==> config.mk <==
export PLATFORM = asap7
export DESIGN_NAME = booth_seq_multiplier
export DESIGN_NICKNAME = d
export VERILOG_FILES = /design/src/rtl/booth_seq_multiplier.sv
export SDC_FILE = /design/constraint.sdc
export NUM_CORES = 1
export LEC_CHECK = 0
export BUFFER_PORTS_ARGS = -buffer_cell BUFx3_ASAP7_75t_R
export CORE_ASPECT_RATIO = 0.7
export CORE_MARGIN = 1
export CORE_UTILIZATION = 51
export CORNER = BC
export CTS_CLUSTER_DIAMETER = 5
export DETAILED_ROUTE_END_ITERATION = 16
export PLACE_DENSITY = 0.76
export SLEW_MARGIN = 20
export SYNTH_ARGS = -nofsm -noshare
export SYNTH_HDL_FRONTEND = slang
export SYNTH_SLANG_ARGS = --single-unit
==> constraint.sdc <==
# times in ps, capacitances in fF
create_clock -name clk_i -period 250 [get_ports clk_i]
set_input_delay 25 -clock clk_i [delete_from_list [all_inputs] [get_ports clk_i]]
set_output_delay 25 -clock clk_i [all_outputs]
set_load 5 [all_outputs]
==> src/rtl/booth_seq_multiplier.sv <==
// Sequential radix-2 Booth multiplier with start/busy/done handshake.
// It also produces a saturated signed display value for the downstream 5-bit decoder.
module booth_seq_multiplier #(
   parameter int N      = 4,
   parameter int DISP_W = 5
) (
   input  logic                clk_i,
   input  logic                rst_i,
   input  logic                start_i,
   input  logic [N-1:0]        multiplicand_i,
   input  logic [N-1:0]        multiplier_i,
   output logic                busy_o,
   output logic                done_o,
   output logic [2*N-1:0]      product_o,
   output logic [DISP_W-1:0]   disp_value_o,
   output logic                disp_ovf_o
);

   typedef enum logic [1:0] {IDLE, CALC, DONE} state_e;

   localparam int CNT_W = $clog2(N + 1);
   localparam int CW    = (2 * N > DISP_W) ? 2 * N : DISP_W;
   localparam logic signed [CW-1:0] SAT_MAX = CW'((2 ** (DISP_W - 1)) - 1);
   localparam logic signed [CW-1:0] SAT_MIN = ~SAT_MAX;

   state_e               state_q, state_d;
   logic [N:0]           m_q, a_q;
   logic [N-1:0]         q_q;
   logic                 qm1_q;
   logic [CNT_W-1:0]     cnt_q;
   logic                 done_q, disp_ovf_q;
   logic [2*N-1:0]       product_q;
   logic [DISP_W-1:0]    disp_value_q;

   logic                 load_en, iter_en, finish_en;
   logic [N:0]           a_sum;
   logic [2*N-1:0]       prod_full;
   logic signed [CW-1:0] prod_ext;
   logic [DISP_W-1:0]    disp_d;
   logic                 ovf_d;

   // NOTE: sequential state uses non-blocking assignments so every register samples pre-edge values.
   always_ff @(posedge clk_i) begin
      if (rst_i) state_q <= IDLE;
      else       state_q <= state_d;
   end

   // NOTE: every always_comb output gets a default first, so no path can infer a latch.
   always_comb begin
      state_d = state_q;
      case (state_q)
         IDLE:    if (start_i) state_d = CALC;
         CALC:    if (cnt_q == CNT_W'(1)) state_d = DONE;
         DONE:    state_d = IDLE;
         default: state_d = IDLE;
      endcase
   end

   always_comb begin
      busy_o    = 1'b0;
      load_en   = 1'b0;
      iter_en   = 1'b0;
      finish_en = 1'b0;
      case (state_q)
         IDLE:    load_en   = start_i;
         CALC:    begin busy_o = 1'b1; iter_en = 1'b1; end
         DONE:    finish_en = 1'b1;
         default: ;
      endcase
   end

   // Booth recoding of {Q[0], q_-1}; the N+1-bit accumulator absorbs -(-2^(N-1)).
   always_comb begin
      a_sum = a_q;
      case ({q_q[0], qm1_q})
         2'b10:   a_sum = a_q - m_q;
         2'b01:   a_sum = a_q + m_q;
         default: a_sum = a_q;
      endcase
   end

   assign prod_full = {a_q[N-1:0], q_q};
   assign prod_ext  = CW'($signed(prod_full));

   always_comb begin
      disp_d = prod_ext[DISP_W-1:0];
      ovf_d  = 1'b0;
      if (prod_ext > SAT_MAX) begin
         disp_d = SAT_MAX[DISP_W-1:0];
         ovf_d  = 1'b1;
      end else if (prod_ext < SAT_MIN) begin
         disp_d = SAT_MIN[DISP_W-1:0];
         ovf_d  = 1'b1;
      end
   end

   always_ff @(posedge clk_i) begin
      if (rst_i) begin
         m_q          <= '0;
         a_q          <= '0;
         q_q          <= '0;
         qm1_q        <= 1'b0;
         cnt_q        <= '0;
         done_q       <= 1'b0;
         product_q    <= '0;
         disp_value_q <= '0;
         disp_ovf_q   <= 1'b0;
      end else begin
         done_q <= finish_en;
         if (load_en) begin
            m_q   <= {multiplicand_i[N-1], multiplicand_i};
            a_q   <= '0;
            q_q   <= multiplier_i;
            qm1_q <= 1'b0;
            cnt_q <= CNT_W'(N);
         end
         if (iter_en) begin
            a_q   <= {a_sum[N], a_sum[N:1]};
            q_q   <= {a_sum[0], q_q[N-1:1]};
            qm1_q <= q_q[0];
            cnt_q <= cnt_q - CNT_W'(1);
         end
         if (finish_en) begin
            product_q    <= prod_full;
            disp_value_q <= disp_d;
            disp_ovf_q   <= ovf_d;
         end
      end
   end

   assign done_o       = done_q;
   assign product_o    = product_q;
   assign disp_value_o = disp_value_q;
   assign disp_ovf_o   = disp_ovf_q;

endmodule
## Yosys cells after proc, flatten, opt, wreduce, memory -nomap -nowiden

Index checks and enable logic that the tools add are counted.
W data, S select, Z words.

- Flip-flop bits (word level): 34
- Bits of input ports: 11
- Output and inout port bits: 16
- Logic and storage cells: 44

- Add/sub/neg operators: 3
- Magnitude comparators: 2
- Eq/ne operators: 7
- Mux-type cells: 19
- Reductions and logical operators: 3

Operator list:

| cell | number |
|---|---|
| $mux W5 | 4 |
| $pmux W5 S2 | 1 |
| $gt A8 B5 Y1 const B | 1 |
| $lt A8 B5 Y1 const B | 1 |
| $mux W4 | 2 |
| $mux W1 | 7 |
| $mux W3 | 2 |
| $add A5 B5 Y5 | 1 |
| $sub A5 B5 Y5 | 1 |
| $eq A2 B1 Y1 const B | 2 |
| $eq A2 B2 Y1 const B | 2 |
| $mux W2 | 2 |
| $ne A2 B2 Y1 const B | 2 |
| $pmux W2 S2 | 1 |
| $eq A3 B1 Y1 const B | 1 |
| $sub A3 B1 Y3 const B | 1 |
| $logic_not A2 Y1 | 1 |
| $reduce_and A2 Y1 | 1 |
| $reduce_bool A2 Y1 | 1 |

## Longest topological paths before layout

Gate-level depths: netlist of run 1.

- Depth after elaboration: 4
- Gate-level depth with buffers: 11
- Mapped depth without buffers: 11

## Least setup slack after synthesis of run 1

No wires, ideal clock.

- Kind: reg2reg
- Start point: register qm1_q
- End point: register a_q[2]
- Setup time: 15.0 ps
- Arrival: 250.0 ps
- Required time: 235.0 ps
- Setup slack: -15.1 ps
- Cell stages (with the launch flop): 12
- Buffers on the path: 0
- Clock period less this slack: 265.1 ps
- Cells stage by stage: DFFHQNx1 INVx1 AO21x1 XNOR2x2 FAx1 INVx1 FAx1 XNOR2x2 XNOR2x1 AO21x1 AND4x1 OR3x1

- Cells in the longest elaborated chain, start to end: 3
- Elaborated cells between the ends (all ways): 4
- Classes of those cells: eq/ne (2); mux (2)

RTL lines:

| item | RTL line | source |
|---|---|---|
| from (decl) | 29 | `logic qm1_q;` |
| from (signal assigned) | 120 | `qm1_q <= q_q[0];` |
| $eq A2 B1 Y1 or $eq A2 B2 Y1 (tied branches) | 75 | `case ({q_q[0], qm1_q})` |
| $pmux W5 S2 * | 75 |  |
| $mux W5 * | 117 | `if (iter_en) begin` |
| to (signal assigned) | 118 | `a_q <= {a_sum[N], a_sum[N:1]};` |
| to (decl) | 27 | `logic [N:0] m_q, a_q;` |

Mark *: on every way between the ends. The rest lies on a longest branch, timed or not.
A chain may end at the register's enable or synchronous reset.

## Worst setup path in the final report of run 1

Ends and elaborated chain as after synthesis.

==> metrics.sh, run 1 <==
TOTAL_VIA_COUNT_IN_THE_ROUTED_DESIGN=1745
GRT_M3_USE=0.1114
CRIT_FAMILY='XOR/XNOR gates'
CTS_REPAIR_RESIZE_COUNT=0
TOTALNEGATIVESETUPSLACK_PS=0
PLACE.DETAILED.INSTANCES=261
CLK_TRANSITION_REPORTED_PATHS_PS=24
NUMCTSBUFFERS=5
TIMING.FINAL.HOLD_VIOLATIONS=0
H_TREE_LEVELS=2
FINAL-INSTANCE-COUNT-EXCL-FILL=269
POWER.INTERNAL_uW=301.9
POWER.SHARE.SEQUENTIAL=0.497
RSZ_0062_RAISED_AFTER_GLOBAL_ROUTING='yes'
GRT_REMAINING_OVERFLOW=0
PEAKVDDDROP_mV=4.357
YS_TYPES=34
FINALINSTANCEAREA_UM2=28.53
TOTAL_LEAKAGE_POWER_uW=0.01909
MAXSLEWHEADROOM=0.7020
ANTENNA-DIODE-COUNT=0
DIE_AREA_UM2=80.37
FIN_UTIL=0.6091
SHARE_COMB_OF_TOTAL_POWER=0.231
PLACE.PORT_BUFFERS=26
DRIVE_GT1_FRAC=0.3833
RUN_STATUS='complete, no violations'
YS.FLOP_TYPE='DFFHQNx1_ASAP7_75t_R'
DRT.ANTENNA.VIOLATING_NETS=0
SYNTH_SEQ_CELLS=32
USE_M4=0.03137
ROUTE.DETAILED.WL_PER_INST_UM=1.543
DRT_FIRST_ITER_VIOLATIONS=28
AREA_GROWTH_SYN_TO_LAYOUT_PCT=16.14
CRIT_ARRIVAL_PS=280
CLOCK_POWER_SHARE=0.272
LARGEST_NET_DEGREE_AT_THE_START_OF_GLOBAL_ROUTING=21
CELLPOWERDENSITY_nW_PER_UM2=15040
WORST_TRAN_PIN_VALUE_PS=95.36
NUM-NETS-FINAL=239
INITIAL_CORE_UTIL=0.5244
SEQ_AREA_FRAC_SYNTH=0.3798
CTS_POST_SETUP_BUFFERS_INSERTED=0
SLOWEST_DELAY_PS=43
SETUP_VIOL=0
TRITONCTS='done'
POSTPLACECELLAREA_UM2=27.86
TIMING.FINAL.CRIT_SHARE=0.9966
CPMAXSTAGEDELAYCELL='DFFHQNx1_ASAP7_75t_R'
POST-ROUTE-DRC-COUNT=0
CTS_HOLD_BUF=0
P_SW_uW=127.3
CLKLATENCYLATEPIN_PS=38
TIMING.MAX_CAP.VIOLATIONS=0
NETLIST_TOP_CELLS_AREA='DFFHQNx1_ASAP7_75t_R, AO21x1_ASAP7_75t_R, INVx1_ASAP7_75t_R, OA211x2_ASAP7_75t_R, NAND2x1_ASAP7_75t_R'
DETAIL_ROUTE.WIRELENGTH_UM=415
GP_CONGESTION=0.4846
CLOCK_SKEW_PS=3.456
CLKSINKCOUNT=32
WORST-ENDPOINT-REQUIRED_PS=281
POST-SYNTH-TOP-AREA-CELL='DFFHQNx1_ASAP7_75t_R'
CHIPWIDTH_UM=10.30
PLACEMENT_ROWS=21
SYN_AREA_UM2=24.57
GRT_USE_M2=0.1682
MIN-DELAY-PATH-CLASS='primary input to flip-flop'
CELL_CHAIN_OF_THE_CRITICAL_PATH='INVx2 > AO21x1 > XNOR2x2 > FAx1 > INVx1 > FAx1 > XNOR2x2 > XNOR2x1 > AO21x1 > AND4x1 > OR3x1'
CORE_UM2=46.85
IO_PINS=27
CLOCK_PATH_BUFFERS=2
PATH_BUF_INV=2
YOSYS_WARNINGS=1
DPL_HPWL_UM=319.4
MAX_CLOCK_FREQ_MHz=4013
MAPPEDNETLISTNETS=208
DRT_FIRST_PASS_ITERS=2
MIN_PERIOD_PS=249.2
SYNTH.AVG_CELL_AREA_UM2=0.1260
MULTIINPUTGATEAREA_UM2=12.73
MAXSLEWVIOLCOUNT=0
WORSTSETUPENDPOINTTYPE='flip-flop'
SWITCHING_SHARE=0.2967
GRT-BUSIEST-LAYER='M2'
SYNTH_LARGEST_TYPE_AREA_FRACTION=0.3798
SYNTH-ASYNC-RESET-RATIO=0
CLOCK-ROOT-BUFFER='BUFx2_ASAP7_75t_R'
FIRST_PASS_GRT_WIRE_LENGTH_UM=678
ROUTED_VIA_DENSITY=6.487
GRT_USAGE=0.06710
DIE-HEIGHT_UM=7.807
CRITPATHLAUNCHTYPE='flip-flop'
CRITICAL_PATH_PEAK_FANOUT=3
CRIT_TYPE='flip-flop to flip-flop'
SEQUENTIAL_CELL_AREA_UM2=9.331
NUMBER_OF_INSERTED_FILLER_CELLS_IN_THE_FINAL_LAYOUT=258
SYN-INSTANCE-COUNT=195
GRT_PASS1_VIAS=1528
[final timing paths]
check | startpoint | to | slack (ps) | cells after the start
min | rst_i | disp_value_o[1] | 3 | 2
max reg2reg | qm1_q | a_q[2] | 0.8 | 11
max | qm1_q | a_q[2] | 0.8 | 11
min reg2reg | disp_value_o[2] | disp_value_o[2] | 46 | 2
[area by class of cell]
class                   instances  share of cell area
multi-input cells             118              0.4461
well taps                      42             0.04292
repair buffers                 34              0.1042
inverters                      35             0.05621
clock inverters                 1            0.002555
flip-flops and latches         32              0.3270
clock buffers                   7             0.02095
[cells in the mapped netlist (2+ instances only)]
cell	n
AND2x2_ASAP7_75t_R	6
AND2x4_ASAP7_75t_R	3
AND3x1_ASAP7_75t_R	9
AO21x1_ASAP7_75t_R	21
AO221x1_ASAP7_75t_R	5
AOI21x1_ASAP7_75t_R	5
BUFx2_ASAP7_75t_R	6
BUFx6f_ASAP7_75t_R	2
DFFHQNx1_ASAP7_75t_R	32
FAx1_ASAP7_75t_R	2
INVx1_ASAP7_75t_R	32
INVx2_ASAP7_75t_R	2
NAND2x1_ASAP7_75t_R	13
NOR2x1_ASAP7_75t_R	7
OA211x2_ASAP7_75t_R	12
OA21x2_ASAP7_75t_R	6
OAI22x1_ASAP7_75t_R	2
OR2x2_ASAP7_75t_R	5
OR3x1_ASAP7_75t_R	6
XNOR2x1_ASAP7_75t_R	2
XNOR2x2_ASAP7_75t_R	3
XOR2x2_ASAP7_75t_R	2
[flip-flops by register name (all words and copies together) (netlist names)]
name          cells
product_o         8
qm1_q             1
state_q           2
a_q               4
m_q               4
q_q               4
disp_value_o      4
cnt_q             3
done_o            1
disp_ovf_o        1
[layer usage]
| metal | routed length [um] | share of wire |
|---|---|---|
| M4 | 44 | 0.11 |
| M3 | 173 | 0.42 |
| M2 | 183 | 0.44 |
| M7 | 0 | 0 |
| M6 | 0 | 0 |
| M5 | 14 | 0.034 |
[cell usage in the layout, fill, tap and decap left out, types with 3 or more instances in the layout]
| master | instances |
|---|---|
| NOR2x1_ASAP7_75t_R | 7 |
| OR3x1_ASAP7_75t_R | 6 |
| OA211x2_ASAP7_75t_R | 12 |
| XNOR2x2_ASAP7_75t_R | 3 |
| BUFx2_ASAP7_75t_R | 5 |
| BUFx3_ASAP7_75t_R | 34 |
| DFFHQNx1_ASAP7_75t_R | 32 |
| OR2x2_ASAP7_75t_R | 5 |
| INVx1_ASAP7_75t_R | 31 |
| AND3x1_ASAP7_75t_R | 9 |
| OA21x2_ASAP7_75t_R | 6 |
| AO221x1_ASAP7_75t_R | 5 |
| AND2x4_ASAP7_75t_R | 3 |
| INVx2_ASAP7_75t_R | 3 |
| AO21x1_ASAP7_75t_R | 21 |
| AND2x2_ASAP7_75t_R | 6 |
| AOI21x1_ASAP7_75t_R | 5 |
| NAND2x1_ASAP7_75t_R | 13 |
[kinds of logic after synthesis]
kind of cell,share of synthesized area
and+or+nand+nor,0.1958
DFF,0.3798
adders and majority gates,0.02196
xor gates and xnor gates,0.04688
AOI/OAI and AO/OA,0.2534
buffers and inverters,0.1021
[stage by stage]
| step | setup WS, ps | hold slack (ps) | power (uW) |
|---|---|---|---|
| 4_1_cts | 1.553 | 2.356 | 429.5 |
| 2_1_floorplan | -8.188 | 30.97 | 305.0 |
| 3_3_place_gp | 1.923 | 45.27 | 319.3 |
| 3_5_place_dp | -1.810 | 45.31 | 320.1 |
| 6_report | 0.8385 | 3.141 | 429.2 |
| 5_1_grt | -6.640 | 1.786 | 440.6 |
[power by group through the flow]
| stage | Sequential, uW | Clock [uW] | Combinational [uW] |
|---|---|---|---|
| after floorplan | 220 | 0 | 84.9 |
| after global placement | 221 | 0 | 98.4 |
| after detailed placement | 221 | 0 | 99.2 |
| after CTS | 213 | 117 | 99.4 |
| after global routing | 214 | 123 | 104 |
| final | 213 | 117 | 99.3 |
No activity file was read; power rests on OpenSTA's default activity.
==> run 2, diff against run 1 <==
- PLACE_DENSITY: 0.76 -> 0.74
==> run 2 against run 1 <==
Against the previous run: the run now ends with negative setup slack unresolved; first-iteration DRC count grew 68%; combinational power hardly changed; utilization increased by 0.93 points; routed wire length grew 9.4%; critical path depth down 1; total power grew 15%; via count is 0.92% lower; non-clock buffer count unchanged; count of clock-buffer cells in the layout unchanged; fmax shrank 0.98%; cell count unchanged; critical path type unchanged; largest power group unchanged.
==> metrics.sh, run 2 (synthesized netlist as in run 1, its figures left out) <==
CRITICAL_PATH_PEAK_FANOUT=5  # +2
DRIVE_GT1_FRAC=0.3833  # unchanged
DRT_FIRST_ITER_VIOLATIONS=47  # +68%
CLK_TRANSITION_REPORTED_PATHS_PS=24  # about the same
FINAL-INSTANCE-COUNT-EXCL-FILL=269  # unchanged
POST-ROUTE-DRC-COUNT=0  # unchanged
CELLPOWERDENSITY_nW_PER_UM2=17110  # +14%
TIMING.MAX_CAP.VIOLATIONS=0  # unchanged
SETUP_VIOL=1  # +1
ROUTE.DETAILED.WL_PER_INST_UM=1.688  # +9.4%
NUMCTSBUFFERS=5  # unchanged
TRITONCTS='done'
FIRST_PASS_GRT_WIRE_LENGTH_UM=744  # +9.7%
DRT_FIRST_PASS_ITERS=2  # unchanged
SLOWEST_DELAY_PS=49  # +6 ps
PLACEMENT_ROWS=21  # unchanged
CORE_UM2=46.85  # unchanged
H_TREE_LEVELS=2  # unchanged
RUN_STATUS='complete, but fails checks'
TIMING.FINAL.HOLD_VIOLATIONS=0  # unchanged
WORSTSETUPENDPOINTTYPE='flip-flop'
CLKSINKCOUNT=32  # unchanged
CRIT_ARRIVAL_PS=283  # +3 ps
WORST_TRAN_PIN_VALUE_PS=94.30  # -1.055 ps
PATH_BUF_INV=1  # -1
HOLD_PATH.STARTPOINT='multiplicand_i[0]'
CELL_CHAIN_OF_THE_CRITICAL_PATH='AO21x1 > XNOR2x2 > FAx1 > INVx1 > FAx1 > XNOR2x2 > XNOR2x1 > AO21x1 > AND4x1 > OR3x1'
IO_PINS=27  # unchanged
TOTALNEGATIVESETUPSLACK_PS=-1.623  # -1.623 ps
LARGEST_NET_DEGREE_AT_THE_START_OF_GLOBAL_ROUTING=21  # unchanged
VIOLATED_CHECKS='negative setup slack'
CLOCK_PATH_BUFFERS=2  # unchanged
ROUTED_VIA_DENSITY=6.428  # -0.92%
MIN_PERIOD_PS=251.6  # +2.462 ps
DETAIL_ROUTE.WIRELENGTH_UM=454  # +9.4%
GRT_PASS1_VIAS=1665  # +9.0%
LAYOUT.CELLS.MOST_COMMON_LIST='BUFx3_ASAP7_75t_R, DFFHQNx1_ASAP7_75t_R, INVx1_ASAP7_75t_R'
GP_CONGESTION=0.5080  # +4.8%
TIMING.FINAL.CRIT_SHARE=1.006  # +0.009846
WORST-ENDPOINT-REQUIRED_PS=282  # about the same
PEAKVDDDROP_mV=4.350  # -0.16%
MAXSLEWHEADROOM=0.7053  # +0.003297
GRT_USAGE=0.07280  # +0.005701
INITIAL_CORE_UTIL=0.5244  # unchanged
DIE-HEIGHT_UM=7.807  # unchanged
LAYOUT.CELLS.MOST_COMMON='BUFx3_ASAP7_75t_R'
DIE_AREA_UM2=80.37  # unchanged
CPMAXSTAGEDELAYCELL='DFFHQNx1_ASAP7_75t_R'
NUM-NETS-FINAL=239  # unchanged
CRIT_START='m_q[0]'
CLKLATENCYLATEPIN_PS=38  # about the same
CRITPATHLAUNCHTYPE='flip-flop'
LARGEST_REG_FLOPS=8  # unchanged
CRIT_TYPE='flip-flop to flip-flop'
ANTENNA-DIODE-COUNT=0  # unchanged
GRT_REMAINING_OVERFLOW=0  # unchanged
WORSTREG2REGSTART='m_q[0]'
RSZ_0062_RAISED_AFTER_GLOBAL_ROUTING='yes'
DPL_HPWL_UM=344.1  # +7.7%
PLACE.PORT_BUFFERS=26  # unchanged
CLOCK_SKEW_PS=3.472  # +0.01553 ps
MAX_CLOCK_FREQ_MHz=3974  # -0.98%
CLOCK-ROOT-BUFFER='BUFx2_ASAP7_75t_R'
LAYOUT_SETUP_WS_PS=-1.623  # -2.462 ps
DRT.ANTENNA.VIOLATING_NETS=0  # unchanged
MIN-DELAY-PATH-CLASS='primary input to flip-flop'
AREA_GROWTH_SYN_TO_LAYOUT_PCT=17.92
TOTAL_VIA_COUNT_IN_THE_ROUTED_DESIGN=1729  # -0.92%
CRIT_FAMILY='XOR/XNOR gates'
CHIPWIDTH_UM=10.30  # unchanged
TOTAL_LEAKAGE_POWER_uW=0.01956  # +2.5%
PLACE.DETAILED.INSTANCES=260  # -0.38%
CTS_REPAIR_RESIZE_COUNT=0  # unchanged
MAXSLEWVIOLCOUNT=0  # unchanged
run 2: metrics by stage:
stage                     total power, uW    util  setup WS (ps)  hold slack [ps]  area, um^2
after floorplan                     305.0       -         -8.188            30.97       24.58
after global placement              320.1  0.5929         -3.631            45.25       27.77
after detailed placement            321.2  0.5929         -10.40            45.63       27.77
after CTS                           496.7  0.6184         -1.098            1.435       28.97
after global routing                507.9  0.6184         -8.447            1.529       28.97
final                               495.6  0.6184         -1.623            3.448       28.97
run 2: final timing paths:
check / to / slack, ps / cells past startpoint
worst max-delay path: a_q[2] / -2 / 10
worst min-delay path: m_q[0] / 3 / 2
worst max register to register: a_q[2] / -2 / 10
worst min register to register: disp_value_o[0] / 46 / 2
run 2: per-layer routing:
metal | global-route usage | up-vias | part of all wire | wire (um)
M1 | - | 705 | - | -
M2 | 0.1670 | 916 | 0.43 | 194
M3 | 0.1335 | 90 | 0.44 | 198
M4 | 0.03284 | 18 | 0.10 | 47
M5 | 0.02426 | 0 | 0.029 | 13
M6 | 0 | 0 | 0 | 0
M7 | 0 | - | 0 | 0
run 2: cell type report:
type	instances	area, um^2
fill	256	17.88
multi-input combinational	118	12.73
sequential	32	9.331
timing repair buffer	34	2.974
inverter	35	1.604
tap	42	1.225
clock buffer	7	1.035
clock inverter	1	0.07290
run 2: what timing repair did:
action | CTS | global route
setup buffers | 1 | 0
endpoints found under the setup margin | 1 | 1
hold buffers | 0 | 0
hold endpoints to repair | 0 | 0
gates cloned | 0 | 0
run 2: report_power, final:
| part | internal [uW] | leakage [uW] | total, uW | switching [uW] |
|---|---|---|---|---|
| clock | 109 | 0.000951 | 181 | 72.3 |
| sequential | 204 | 0.00523 | 213 | 9.51 |
| combinational | 50.9 | 0.0134 | 101 | 50.1 |
